$ cat src/rtl/common_sync_debounce.sv
// Glitch filter for an already-synchronized slow input: a new level is accepted only after
// FILTER_CYCLES consecutive samples, with rise/fall pulses and a saturating rise-event counter.
//
// state      | meaning
// -----------+-------------------------------------------------
// STABLE_L   | level_o = 0, input agrees with filtered level
// CHECK_H    | level_o = 0, counting consecutive high samples
// STABLE_H   | level_o = 1, input agrees with filtered level
// CHECK_L    | level_o = 1, counting consecutive low samples
module common_sync_debounce #(
    parameter int unsigned FILTER_CYCLES = 16,
    parameter int unsigned CNT_W         = 5,
    parameter int unsigned EVT_W         = 8,
    parameter logic        RESET_LEVEL   = 1'b0
) (
    input  logic             clk_i,
    input  logic             reset_i,
    input  logic             data_i,
    input  logic             enable_i,
    input  logic             evt_clr_i,
    output logic             level_o,
    output logic             rise_o,
    output logic             fall_o,
    output logic [EVT_W-1:0] evt_cnt_o,
    output logic             evt_ovf_o
);

    localparam logic [1:0] ST_STABLE_L = 2'd0;
    localparam logic [1:0] ST_CHECK_H  = 2'd1;
    localparam logic [1:0] ST_STABLE_H = 2'd2;
    localparam logic [1:0] ST_CHECK_L  = 2'd3;

    localparam logic [1:0]       LP_RESET_ST = RESET_LEVEL ? ST_STABLE_H : ST_STABLE_L;
    localparam logic [CNT_W-1:0] LP_CNT_TERM = CNT_W'(FILTER_CYCLES - 1);
    localparam logic [EVT_W-1:0] LP_EVT_MAX  = '1;
    localparam logic             LP_SINGLE   = (FILTER_CYCLES == 1);

    // The stability counter must hold FILTER_CYCLES-1 without wrapping.
    if (FILTER_CYCLES < 1 || FILTER_CYCLES > (2 ** CNT_W) - 1) begin : g_bad_filter
        $error("common_sync_debounce: FILTER_CYCLES out of range for CNT_W");
    end

    logic [1:0]       r_state;
    logic [CNT_W-1:0] r_cnt;
    logic             r_level;
    logic             r_rise;
    logic             r_fall;
    logic [EVT_W-1:0] r_evt_cnt;
    logic             r_evt_ovf;

    logic [1:0]       w_state_nxt;
    logic [CNT_W-1:0] w_cnt_nxt;
    logic             w_rise;
    logic             w_fall;
    logic             w_level_nxt;
    logic [EVT_W-1:0] w_evt_base;
    logic             w_ovf_base;
    logic [EVT_W-1:0] w_evt_nxt;
    logic             w_ovf_nxt;

    always_comb begin
        w_state_nxt = r_state;
        w_cnt_nxt   = r_cnt;
        w_rise      = 1'b0;
        w_fall      = 1'b0;
        if (!enable_i) begin
            w_state_nxt = r_level ? ST_STABLE_H : ST_STABLE_L;
            w_cnt_nxt   = '0;
        end else begin
            case (r_state)
                ST_STABLE_L: begin
                    if (data_i && LP_SINGLE) begin
                        w_state_nxt = ST_STABLE_H;
                        w_rise      = 1'b1;
                        w_cnt_nxt   = '0;
                    end else if (data_i) begin
                        w_state_nxt = ST_CHECK_H;
                        w_cnt_nxt   = CNT_W'(1);
                    end else begin
                        w_cnt_nxt = '0;
                    end
                end
                ST_CHECK_H: begin
                    if (!data_i) begin
                        w_state_nxt = ST_STABLE_L;
                        w_cnt_nxt   = '0;
                    end else if (r_cnt == LP_CNT_TERM) begin
                        w_state_nxt = ST_STABLE_H;
                        w_rise      = 1'b1;
                        w_cnt_nxt   = '0;
                    end else begin
                        w_cnt_nxt = r_cnt + 1'b1;
                    end
                end
                ST_STABLE_H: begin
                    if (!data_i && LP_SINGLE) begin
                        w_state_nxt = ST_STABLE_L;
                        w_fall      = 1'b1;
                        w_cnt_nxt   = '0;
                    end else if (!data_i) begin
                        w_state_nxt = ST_CHECK_L;
                        w_cnt_nxt   = CNT_W'(1);
                    end else begin
                        w_cnt_nxt = '0;
                    end
                end
                default: begin
                    if (data_i) begin
                        w_state_nxt = ST_STABLE_H;
                        w_cnt_nxt   = '0;
                    end else if (r_cnt == LP_CNT_TERM) begin
                        w_state_nxt = ST_STABLE_L;
                        w_fall      = 1'b1;
                        w_cnt_nxt   = '0;
                    end else begin
                        w_cnt_nxt = r_cnt + 1'b1;
                    end
                end
            endcase
        end
    end

    assign w_level_nxt = w_rise ? 1'b1 : (w_fall ? 1'b0 : r_level);

    // Clear is applied before the increment so a coincident rise is still counted.
    always_comb begin
        w_evt_base = evt_clr_i ? '0 : r_evt_cnt;
        w_ovf_base = evt_clr_i ? 1'b0 : r_evt_ovf;
        w_evt_nxt  = w_evt_base;
        w_ovf_nxt  = w_ovf_base;
        if (w_rise) begin
            if (w_evt_base == LP_EVT_MAX) begin
                w_ovf_nxt = 1'b1;
            end else begin
                w_evt_nxt = w_evt_base + 1'b1;
            end
        end
    end

    always_ff @(posedge clk_i or posedge reset_i) begin
        if (reset_i) begin
            r_state   <= LP_RESET_ST;
            r_cnt     <= '0;
            r_level   <= RESET_LEVEL;
            r_rise    <= 1'b0;
            r_fall    <= 1'b0;
            r_evt_cnt <= '0;
            r_evt_ovf <= 1'b0;
        end else begin
            r_state   <= w_state_nxt;
            r_cnt     <= w_cnt_nxt;
            r_level   <= w_level_nxt;
            r_rise    <= w_rise;
            r_fall    <= w_fall;
            r_evt_cnt <= w_evt_nxt;
            r_evt_ovf <= w_ovf_nxt;
        end
    end

    assign level_o   = r_level;
    assign rise_o    = r_rise;
    assign fall_o    = r_fall;
    assign evt_cnt_o = r_evt_cnt;
    assign evt_ovf_o = r_evt_ovf;

endmodule

$ cat config.mk
export PLATFORM = ihp-sg13g2
export DESIGN_NAME = common_sync_debounce
export DESIGN_NICKNAME = d
export VERILOG_FILES = /design/src/rtl/common_sync_debounce.sv
export SDC_FILE = /design/constraint.sdc
export NUM_CORES = 1
export LEC_CHECK = 0
export BUFFER_PORTS_ARGS = -buffer_cell sg13g2_buf_2
export CAP_MARGIN = 10
export CORE_AREA = 18 18 81 84
export DETAILED_ROUTE_END_ITERATION = 10
export DIE_AREA = 0 0 99 102
export GPL_TIMING_DRIVEN = 0
export HOLD_SLACK_MARGIN = 0.15
export PLACE_DENSITY = 0.68
export SETUP_SLACK_MARGIN = 0.02
export SYNTH_ARGS = -nofsm -noshare
export SYNTH_HDL_FRONTEND = slang
export SYNTH_SLANG_ARGS = --single-unit
$ cat constraint.sdc
create_clock -name clk_i -period 1.2 [get_ports clk_i]
set_input_delay 0.06 -clock clk_i [delete_from_list [all_inputs] [get_ports clk_i]]
set_output_delay 0.06 -clock clk_i [all_outputs]
set_load 0.02 [all_outputs]
-- Word level (Yosys, flattened, before mapping)
Index checks and enable logic that the tools add are counted.
- flip-flop bits (word level): 19
- bits in latches: 0
- bits in writable memories: 0
- memory bits (read-only): 0
- input port bits: 5
- output and inout bits: 12
- word-level logic and storage cells: 52
- memories: 0
- add/sub/neg operators: 2
- multipliers: 0
- div/mod/pow operators: 0
- order comparisons: 0
- equality and inequality tests: 8
- shift-type cells: 0
- mux-type cells: 31
- bitwise gates (word level): 0
- reduce and logical (&&, ||, !) cells: 4
- operator list (operator ; number):
    2-to-1 mux 8 bit ; 3
    2-to-1 mux 5 bit ; 4
    2-to-1 mux 2 bit ; 8
    one-hot mux 5 bit (3 select lines) ; 1
    2-to-1 mux 1 bit ; 14
    adder 8 x 1 -> 8 bit, second input constant ; 1
    == test 8 bit, second input constant ; 1
    inequality test 3 bit, second input constant ; 2
    one-hot mux 2 bit (3 select lines) ; 1
    adder 5 x 1 -> 5 bit, second input constant ; 1
    == test 5 x 4 -> 1 bit, second input constant ; 1
    inequality test 5 x 2 -> 1 bit, second input constant ; 1
    inequality test 4 bit, second input constant ; 1
    AND reduction 4 bit ; 1
    OR reduction 3 bit ; 1
    == test 2 x 1 -> 1 bit, second input constant ; 1
    == test 2 bit, second input constant ; 1
    logical NOT 2 bit ; 1
    nonzero test 2 bit ; 1

-- Depth between registers and ports, before layout
Gate-level depths: netlist of the first run.
- depth in word-level cells: 7
- depth in mapped cells: 5
- depth with buffers taken out: 4

-- Worst setup path before layout of the first run
No wires, ideal clock.
- path kind: register to register
- start point: reg r_cnt[0]
- end point: reg r_evt_cnt[3], in the netlist evt_cnt_o[3]
- library setup time: 0.129 ns
- arrival: 1.028 ns
- data required time: 1.071 ns
- path slack: 0.043 ns
- cell stages (with the launch flop): 5
- path buffers: 0
- clock period less this slack: 1.157 ns
- cell sequence: dfrbpq_1 > nand4_1 > nor4_2 > nand4_1 > nand3_1
- word-level cells in the longest chain between the ends: 6
- RTL lines (item ; RTL line ; RTL):
    start, declared ; 44 ; logic [CNT_W-1:0] r_cnt;
    start signal, assigned ; 151 ; r_cnt <= w_cnt_nxt;
    == test 5 x 4 -> 1 bit ; 87 ; end else if (r_cnt == LP_CNT_TERM) begin
    2-to-1 mux 1 bit ; 87 ;
    2-to-1 mux 1 bit ; 84 ; if (!data_i) begin
    2-to-1 mux 1 bit ; 70 ; case (r_state)
    2-to-1 mux 1 bit ; 66 ; if (!enable_i) begin
    2-to-1 mux 8 bit ; 131 ; if (w_rise) begin
    via w_evt_nxt[3] ; 58 ; logic [EVT_W-1:0] w_evt_nxt;
    end signal, assigned ; 155 ; r_evt_cnt <= w_evt_nxt;
    end, declared ; 48 ; logic [EVT_W-1:0] r_evt_cnt;
The timed path passes the listed nets, and every way through them passes these cells.
A chain may end at the register's enable or synchronous reset.

-- Worst setup path after layout of the first run
- start point: reg r_cnt[0]
- end point: reg r_evt_cnt[0], in the netlist evt_cnt_o[0]
The elaborated chain is that of the path after synthesis.

==> results of run 1 <==
-- state kept, by name, indices dropped and copies added, names as in the netlist --
register	count
evt_ovf_o	1
rise_o	1
fall_o	1
r_cnt	5
evt_cnt_o	8
r_state	2
level_o	1
-- worst paths after layout --
path	from	endpoint	slack (ns)	depth (start not counted)
worst max-delay path	r_cnt[0]$_DFF_PP0_	evt_cnt_o[0]$_DFF_PP0_	0.09	7
worst min-delay path	reset_i	evt_ovf_o$_DFF_PP0_	0.23	3
worst max register to register	r_cnt[0]$_DFF_PP0_	evt_cnt_o[0]$_DFF_PP0_	0.09	7
worst min register to register	evt_ovf_o$_DFF_PP0_	evt_ovf_o$_DFF_PP0_	0.30	2
max in group asynchronous	reset_i	level_o$_DFFE_PP0P_	0.66	4
min in group clk_i	evt_ovf_o$_DFF_PP0_	evt_ovf_o$_DFF_PP0_	0.30	2
-- final cells by class --
cell class | count | area, um^2 | share of cell area (%)
Clock buffer | 5 | 45.4 | 2.22
Multi-Input combinational cell | 67 | 722 | 35.4
Inverter | 6 | 32.7 | 1.60
Sequential cell | 19 | 936 | 45.9
Buffer | 2 | 14.5 | 0.711
Clock inverter | 1 | 5.44 | 0.267
Timing Repair Buffer | 29 | 285 | 14.0
-- cell families after synthesis --
family                 count (synthesis)
buffers and inverters                  8
XOR/XNOR                               5
multiplexers                           4
flip-flops                            19
AND/OR/NAND/NOR                       47
AO/OA/AOI/OAI                         11
-- timing repair --
item                       in CTS  in global routing
setup buffers                   4                  1
gates resized for setup         0                  6
hold endpoints to repair        8                  0
gates cloned                    0                  0
hold buffers                    3                  0
setup endpoints to repair      11                 11
pin swaps                       3                  1
-- through the flow --
step	cells	hold slack [ns]	utilization, %
floorplan	94	0.121	-
global placement	110	0.244	45.8
detailed placement	115	0.248	46.7
CTS	128	0.254	50.3
global route	129	0.261	50.9
finish	129	0.228	50.9
-- where the power goes --
group	internal [W]	total, W	switching [W]
Sequential	0.000880	0.000897	0.0000163
Clock	0.0000853	0.000221	0.000135
Combinational	0.0000367	0.0000835	0.0000468
Total	0.00100	0.00120	0.000198
-- routing by layer --
layer | GRT usage (%) | vias up | routed length (um)
Metal2 | 12.7 | 366 | 1750
Metal5 | 0 | - | 0
Metal3 | 6.99 | 32 | 1300
Metal1 | - | 416 | -
Metal4 | 0.282 | 0 | 166
-- cells in the final DEF, fill, tap and decap left out, drive strengths merged, types with 4 or more instances in the layout --
| cell type | instances |
|---|---|
| dfrbpq | 19 |
| nand2 | 6 |
| nand3 | 10 |
| nor2b | 7 |
| nor2 | 5 |
| inv | 7 |
| mux2 | 4 |
| o21ai | 8 |
| buf | 33 |
-- worst min-delay path: stages --
cell and delay, ns:
buf_2 0.06, inv_1 0.03, buf_1 0.15
==> flow_summary_export.csv, run 1 <==
group,metric,value,unit
status,outcome,"finished, final reports clean",
logic_synthesis,synthTopCellsByArea,"dfrbpq_1 55%, nand3_1 5.4%, mux2_1 4.3%, o21ai_1 4.3%, nor2b_1 3.8%",
clock_tree,clk_latency,0.19,ns
logic_synthesis,syn_area,1690,um^2
layout,drive_gt1_share,24.8,%
floorplanning,die_w,99,um
logic_synthesis,synth.distinct_cells,24,
sta,final_hold_viol_count,0,
logic_synthesis,yosysWarnings,1,
drt,drtIter0Drc,44,
power_and_ir_drop,p_leak,133,nW
sta,setup_slack,0.0871,ns
drt,wirelength,3220,um
clock_tree,tritoncts,"built",
logic_synthesis,yosys-mux-area-fraction,4.29,%
logic_synthesis,synth-main-ff-cell,"dfrbpq_1",
place,pre_cts_ws,-0.356,ns
clock_tree,clkTransAtPathRegs,0.06,ns
critical_path,crit_arrival,1.20,ns
sta,period_needed,1.11,ns
sta,max_freq,0.899,GHz
floorplanning,ios,17,
logic_synthesis,synth_seq_cells,19,
drt,drt-vias-per-instance,6.31,
job,maxCapViolations,0,
place,io_buffers,16,
min_path,hold_class,"in2async",
floorplanning,fp-row-count,17,
sta,final.period_utilization,92.7,%
global_routing,grt_pass1_wl,5120,um
global_routing,gr-usage-all-layers,4.85,%
drt,drc,0,
drt,dr.pass1.iters,4,
clock_tree,clk_path_buf_depth,2,
logic_synthesis,synth_nets,99,
critical_path,crit_slowest_cell,"dfrbpq_2",
sta,drv_fanout,0,
logic_synthesis,synth_xor_area_share,4.29,%
drt,wire_per_inst,24.9,um
place,gp_congestion,0.474,
logic_synthesis,synth_cells,94,
logic_synthesis,synthTopCellsByCount,"19 x dfrbpq_1, 10 x nand3_1, 8 x o21ai_1",
critical_path,cp_slowest_stage_delay,0.22,ns
critical_path,critical_path.cell_chain,"nand4_1 -> buf_2 -> nor4_2 -> buf_4 -> buf_1 -> xnor2_1 -> nand2_1",
critical_path,path_max_fanout,8,
floorplanning,die_h,102,um
sta,finClkSkew,0.00597,ns
sta,setup_viol,0,
layout,diodes,0,
logic_synthesis,synth-compound-area-share,5.89,%
layout,fin_area,2040,um^2
layout,fillers,233,
sta,slew_violations,0,
clock_tree,cts_made_buffers,5,
layout,nets,135,
clock_tree,cts.sinks,19,
critical_path,cp_top_family,"buffers and inverters",
critical_path,crit_type,"reg2reg",
logic_synthesis,ys_seq_area_share,55.0,%
sta,rsz0062_at_grt,"true",
place,dp_hpwl,2360,um
critical_path,critical_path.startpoint_type,"register",
logic_synthesis,synth_area_leader_cell,"dfrbpq_1",
global_routing,overflow,0,
place,place_area,1870,um^2
clock_tree,htree_levels,2,
floorplanning,tap-cell-count,0,
logic_synthesis,yosys.area.top_type_share,55.0,%
clock_tree,root_buffer,"buf_2",
sta,worst_pin_slew,0.235,ns
logic_synthesis,synth-simple-area-share,27.8,%
power_and_ir_drop,total_power,0.00120,W
critical_path,critPathBufInv,3,
critical_path,end_kind,"register",
floorplanning,die_area,10100,um^2
sta,setup_tns,0,ns
sta,maxSlewHeadroom,90.6,%
global_routing,first_global_vias,814,
floorplanning,start_util,42.2,%
power_and_ir_drop,ir_drop,7290,uV
global_routing,antenna_found_initial,0,
global_routing,grt_max_degree,9,
logic_synthesis,yosys.cell_count.top_type,"dfrbpq_1",
logic_synthesis,avgSynthCellArea,18.0,um^2
layout,area_delta_synth_final,20.6,%
drt,drtAntennaViolNets,0,
logic_synthesis,synth_comb_area_leader,"simple AND/OR/NAND/NOR gates",
floorplanning,core,4010,um^2
drt,via_count,814,
power_and_ir_drop,power_density,588,nW/um^2
critical_path,required,1.29,ns
No activity file was read; power rests on OpenSTA's default activity.
==> inputs of run 2 (changes only) <==
ABC_AREA = 1   (was unset)
PLACE_DENSITY = 0.67   (was 0.68)
==> run 2 against run 1 <==
Setup slack worse by 0.026 ns. Maximum frequency is 2.3% lower. Worst hold slack worse by 0.049 ns. Critical endpoint unchanged. First-iteration DRC count is 9.1% lower. Sequential share of layout area is 0.96 points lower.
==> flow_summary_export.csv, run 2 <==
group,metric,value,unit
drt,wire_per_inst,19.6,um
critical_path,timing.rr.end,"evt_cnt_o[0]$_DFF_PP0_",
logic_synthesis,syn_area,1650,um^2
sta,whs,0.179,ns
layout,nets,160,
floorplanning,start_util,41.1,%
place,io_buffers,16,
sta,finClkSkew,0.00715,ns
layout,diodes,0,
drt,wirelength,3030,um
sta,final.period_utilization,94.9,%
clock_tree,clk_path_buf_depth,2,
clock_tree,cts_made_buffers,5,
logic_synthesis,avgSynthCellArea,15.3,um^2
global_routing,first_global_vias,875,
drt,drtAntennaViolNets,0,
layout,drive_gt1_share,22.1,%
clock_tree,root_buffer,"buf_2",
logic_synthesis,synth_cells,108,
drt,via_count,810,
logic_synthesis,synth_area_leader_cell,"dfrbpq_1",
clock_tree,cts.sinks,19,
critical_path,required,1.28,ns
floorplanning,core,4010,um^2
logic_synthesis,synth.distinct_cells,16,
critical_path,end_kind,"register",
drt,dr.pass1.iters,4,
logic_synthesis,synthTopCellsByArea,"dfrbpq_1 56%, inv_1 7.9%, nand2_1 7.5%, nor2_1 6.2%, o21ai_1 3.9%",
min_path,min_from,"evt_clr_i",
critical_path,crit_slowest_cell,"dfrbpq_2",
power_and_ir_drop,power_density,608,nW/um^2
layout,layout_commonest_cell,"inv_1",
logic_synthesis,synth-main-ff-cell,"dfrbpq_1",
logic_synthesis,ys_seq_area_share,56.5,%
sta,worst_pin_slew,0.241,ns
critical_path,cp_slowest_stage_delay,0.20,ns
drt,drtIter0Drc,40,
logic_synthesis,synthTopCellsByCount,"24 x inv_1, 19 x dfrbpq_1, 17 x nand2_1",
sta,max_freq,0.878,GHz
layout,area_delta_synth_final,26.5,%
global_routing,gr-usage-all-layers,4.74,%
floorplanning,die_w,99,um
critical_path,critical_path.startpoint_type,"register",
power_and_ir_drop,total_power,0.00127,W
clock_tree,tritoncts,"built",
layout,fillers,247,
global_routing,grt_max_degree,9,
critical_path,reg2reg_depth,7,
clock_tree,clk_latency,0.19,ns
floorplanning,die_h,102,um
drt,drt-vias-per-instance,5.26,
sta,setup_viol,0,
place,pre_cts_ws,-0.207,ns
critical_path,r2r_setup_slack,0.06,ns
global_routing,overflow,0,
global_routing,grt_pass1_wl,5120,um
min_path,min_to,"evt_ovf_o$_DFF_PP0_",
place,gp_congestion,0.470,
logic_synthesis,synth_seq_cells,19,
global_routing,grtUsagemetal3,7.40,%
critical_path,reg2reg_from,"r_cnt[0]$_DFF_PP0_",
sta,setup_slack,0.0607,ns
drt,drc,0,
power_and_ir_drop,p_leak,127,nW
job,maxCapViolations,0,
place,dp_hpwl,2160,um
critical_path,crit_arrival,1.22,ns
power_and_ir_drop,ir_drop,3430,uV
layout,final_cell_mix,"25 x inv_1, 22 x buf_2, 18 x buf_1, 17 x nand2_1, 16 x dfrbpq_1",
clock_tree,clkTransAtPathRegs,0.06,ns
min_path,hold_depth,4,
critical_path,crit_type,"reg2reg",
global_routing,busiest_layer,"Metal2",
global_routing,metal4_usage,0,%
sta,rsz0062_at_grt,"true",
critical_path,critical_path.cell_chain,"nand2_2 -> nor3_2 -> nand4_1 -> nor3_2 -> nand4_1 -> buf_1 -> nand2_1",
sta,period_needed,1.14,ns
logic_synthesis,yosysWarnings,1,
min_path,hold_class,"in2reg",
global_routing,antenna_found_initial,0,
critical_path,path_max_fanout,3,
logic_synthesis,yosys.cell_count.top_type,"inv_1",
sta,drv_fanout,0,
logic_synthesis,synth_nets,113,
floorplanning,ios,17,
layout,largest_register_ffs,8,
status,outcome,"finished, final reports clean",
floorplanning,fp-row-count,17,
sta,maxSlewHeadroom,90.4,%
floorplanning,tap-cell-count,0,
global_routing,globalRoutemetal2Util,12.0,%
floorplanning,die_area,10100,um^2
sta,slew_violations,0,
logic_synthesis,yosys.area.top_type_share,56.5,%
clock_tree,htree_levels,2,
sta,final_hold_viol_count,0,
-- run 2: logic make-up after synthesis --
kind of cell,after synthesis,share of synthesized area (%)
AND/OR/NAND/NOR,51,26.4
buffers and inverters,24,7.93
flip-flops,19,56.5
AO/OA/AOI/OAI,10,5.61
XOR/XNOR,4,3.52
-- run 2: routing by layer --
metal	vias to the layer above	routed length [um]
Metal3	2	1350
Metal4	0	6
Metal5	-	0
Metal1	443	-
Metal2	365	1670
-- run 2: through the flow --
stage	cells	area (um^2)	util (%)	TNS [ns]
final	154	2080	52.0	0
after global routing	154	2080	52.0	-0.443
after CTS	152	2060	51.5	0
after detailed placement	127	1810	45.2	-1.66
after global placement	124	1790	44.7	-1.09
after floorplan	108	1650	-	0
-- run 2: worst max-delay path by stage --
stage | from | end | slack, ns | cells past startpoint
after global routing | r_cnt[0]$_DFF_PP0_ | evt_cnt_o[5]$_DFF_PP0_ | -0.06 | 7
after global placement | r_cnt[0]$_DFF_PP0_ | evt_cnt_o[3]$_DFF_PP0_ | -0.13 | 6
after CTS | r_cnt[0]$_DFF_PP0_ | evt_cnt_o[5]$_DFF_PP0_ | 0.03 | 7
after detailed placement | r_cnt[0]$_DFF_PP0_ | evt_cnt_o[6]$_DFF_PP0_ | -0.21 | 7
after floorplan | evt_cnt_o[1]$_DFF_PP0_ | evt_cnt_o[0]$_DFF_PP0_ | 0.08 | 6
final | r_cnt[0]$_DFF_PP0_ | evt_cnt_o[0]$_DFF_PP0_ | 0.06 | 7
-- run 2: worst max-delay path, delay by kind of cell (launching register included) --
family,cells,cell delay (ns)
buf+inv,1,0.13
flops,1,0.20
simple gates,6,0.68
-- run 2: report_power, final --
part	internal, W	switching (W)
registers	0.000907	0.0000226
logic	0.0000436	0.0000702
clock network	0.0000854	0.000138
total	0.00104	0.000231
-- run 2: repair_timing --
action / 4_1_cts / 5_1_grt
resized for setup: 4 / 2
pin swaps: 6 / 6
hold buffers: 3 / 0
gates cloned: 0 / 0
endpoints found under the hold margin: 3 / 0
setup endpoints to repair: 9 / 10
setup buffers: 16 / 2
-- run 2: area by class of cell --
cell class / instances / area [um^2] / share of cell area, %
clock buffer: 5 / 45.4 / 2.18
clock inverter: 1 / 5.44 / 0.261
inverter: 24 / 131 / 6.27
multi-input combinational: 65 / 604 / 29.0
sequential: 19 / 936 / 44.9
timing repair buffer: 40 / 363 / 17.4
==> inputs of run 3 (changes only) <==
CORE_AREA = 20 20 83 86   (was 18 18 81 84)
CTS_CLUSTER_SIZE = 6   (was unset)
DIE_AREA = 0 0 103 106   (was 0 0 99 102)
==> run 3 against run 2 <==
Non-clock buffer count fell by 6. Cell count is 3.9% lower. Count of clock-buffer cells in the layout did not move. Maximum frequency down 1.0%. Combinational power about the same. Highest routed layer unchanged.
==> flow_summary_export.csv, run 3 (synthesis results as in run 2) <==
group,metric,value,unit
drt,drt-vias-per-instance,5.32,
layout,diodes,0,
sta,finClkSkew,0.00897,ns
sta,whs,0.173,ns
power_and_ir_drop,p_leak,119,nW
layout,fin_area,2020,um^2
drt,drc,0,
min_path,hold_class,"in2reg",
clock_tree,cts.sinks,19,
sta,setup_tns,0,ns
place,place_area,1810,um^2
critical_path,r2r_setup_slack,0.05,ns
critical_path,path_max_fanout,3,
clock_tree,root_buffer,"buf_2",
global_routing,grt_pass1_wl,4700,um
critical_path,end_kind,"register",
floorplanning,ios,17,
floorplanning,die_h,106,um
clock_tree,tritoncts,"built",
floorplanning,core,3770,um^2
sta,period_needed,1.15,ns
place,dp_hpwl,2080,um
sta,rsz0062_at_grt,"true",
drt,wire_per_inst,20.0,um
sta,final.period_utilization,95.9,%
global_routing,grt_max_degree,9,
sta,drv_fanout,0,
global_routing,antenna_found_initial,0,
global_routing,first_global_vias,766,
drt,wirelength,2970,um
job,maxCapViolations,0,
sta,slew_violations,0,
sta,maxSlewHeadroom,90.8,%
critical_path,critical_path.cell_chain,"nand2_2 -> nor3_2 -> nand3_1 -> nor3_2 -> nand3_1 -> nand2_1 -> nor2b_1",
global_routing,overflow,0,
clock_tree,clkTransAtPathRegs,0.05,ns
layout,final_cell_mix,"24 x inv_1, 21 x buf_2, 17 x nand2_1, 15 x dfrbpq_1, 15 x buf_1",
floorplanning,die_w,103,um
status,outcome,"finished, final reports clean",
power_and_ir_drop,ir_drop,4480,uV
floorplanning,start_util,43.7,%
clock_tree,clk_latency,0.20,ns
place,dp_cells,127,
drt,drtIter0Drc,38,
critical_path,crit_slowest_cell,"dfrbpq_2",
clock_tree,htree_levels,2,
critical_path,critical_path.startpoint_type,"register",
sta,max_freq,0.869,GHz
floorplanning,tap-cell-count,0,
layout,instances_no_fill,148,
layout,area_delta_synth_final,22.8,%
critical_path,cp_slowest_stage_delay,0.20,ns
floorplanning,die_area,10900,um^2
layout,drive_gt1_share,23.0,%
global_routing,gr-usage-all-layers,4.09,%
layout,largest_register_ffs,8,
critical_path,crit_type,"reg2reg",
sta,worst_pin_slew,0.231,ns
place,gp_congestion,0.492,
critical_path,crit_arrival,1.22,ns
layout,layout_commonest_cell,"inv_1",
floorplanning,fp-row-count,16,
layout,nets,154,
place,io_buffers,16,
layout,fillers,215,
power_and_ir_drop,power_density,626,nW/um^2
clock_tree,clk_path_buf_depth,2,
clock_tree,cts_made_buffers,5,
sta,final_hold_viol_count,0,
drt,dr.pass1.iters,4,
critical_path,required,1.27,ns
sta,setup_viol,0,
drt,via_count,787,
drt,drtAntennaViolNets,0,
[run 3: cell count changes in the layout (fill, tap and decap cells not counted), sizes merged]
cell	previous run	this run
buf	42	37
dlygate4sd3	3	2
[run 3: repair_timing]
item,CTS,global route
hold endpoints to repair,1,0
endpoints found under the setup margin,9,11
gates resized for setup,0,8
setup buffers,8,5
hold buffers,2,0
pin swaps,4,8
[run 3: worst paths after layout]
check	start	to	cells after the start
setup / recovery	r_cnt[1]$_DFF_PP0_	evt_cnt_o[6]$_DFF_PP0_	7
setup reg to reg	r_cnt[1]$_DFF_PP0_	evt_cnt_o[6]$_DFF_PP0_	7
hold reg to reg	evt_ovf_o$_DFF_PP0_	evt_ovf_o$_DFF_PP0_	2
max in group asynchronous	reset_i	r_cnt[3]$_DFF_PP0_	4
min in group asynchronous	reset_i	r_state[0]$_DFFE_PP0P_	3
hold / removal	evt_clr_i	evt_cnt_o[1]$_DFF_PP0_	4
[run 3: layer usage]
layer	global-route usage, %	wire [um]	up-vias
Metal1	-	-	427
Metal3	5.83	1220	12
Metal2	11.4	1700	348
Metal4	0	39	0
Metal5	0	0	-
[run 3: area by class of cell]
cell class	count	area (um^2)	share of cell area, %
Clock buffer	5	45.4	2.24
Timing Repair Buffer	34	301	14.9
Clock inverter	1	5.44	0.269
Multi-Input combinational cell	65	601	29.7
Inverter	24	132	6.55
Sequential cell	19	938	46.4
[run 3: where the power goes]
part,internal [W],switching (W),total (W)
sequential,0.000908,0.0000267,0.000935
combinational,0.0000425,0.0000680,0.000111
clock,0.0000853,0.000135,0.000221
[run 3: stage by stage]
step / power, W / util (%) / worst slack [ns]
after CTS: 0.00126 / 52.0 / 0.0310
after detailed placement: 0.00104 / 48.1 / -0.137
final: 0.00127 / 53.6 / 0.0492
after floorplan: 0.00100 / - / 0.0818
after global routing: 0.00132 / 53.6 / -0.0347
after global placement: 0.00103 / 47.5 / -0.113
[run 3: worst max-delay path, delay by kind of cell, from the launching register on]
| kind | cells | cell delay, ns |
|---|---|---|
| AND/OR/NAND/NOR | 7 | 0.84 |
| flip-flops | 1 | 0.20 |
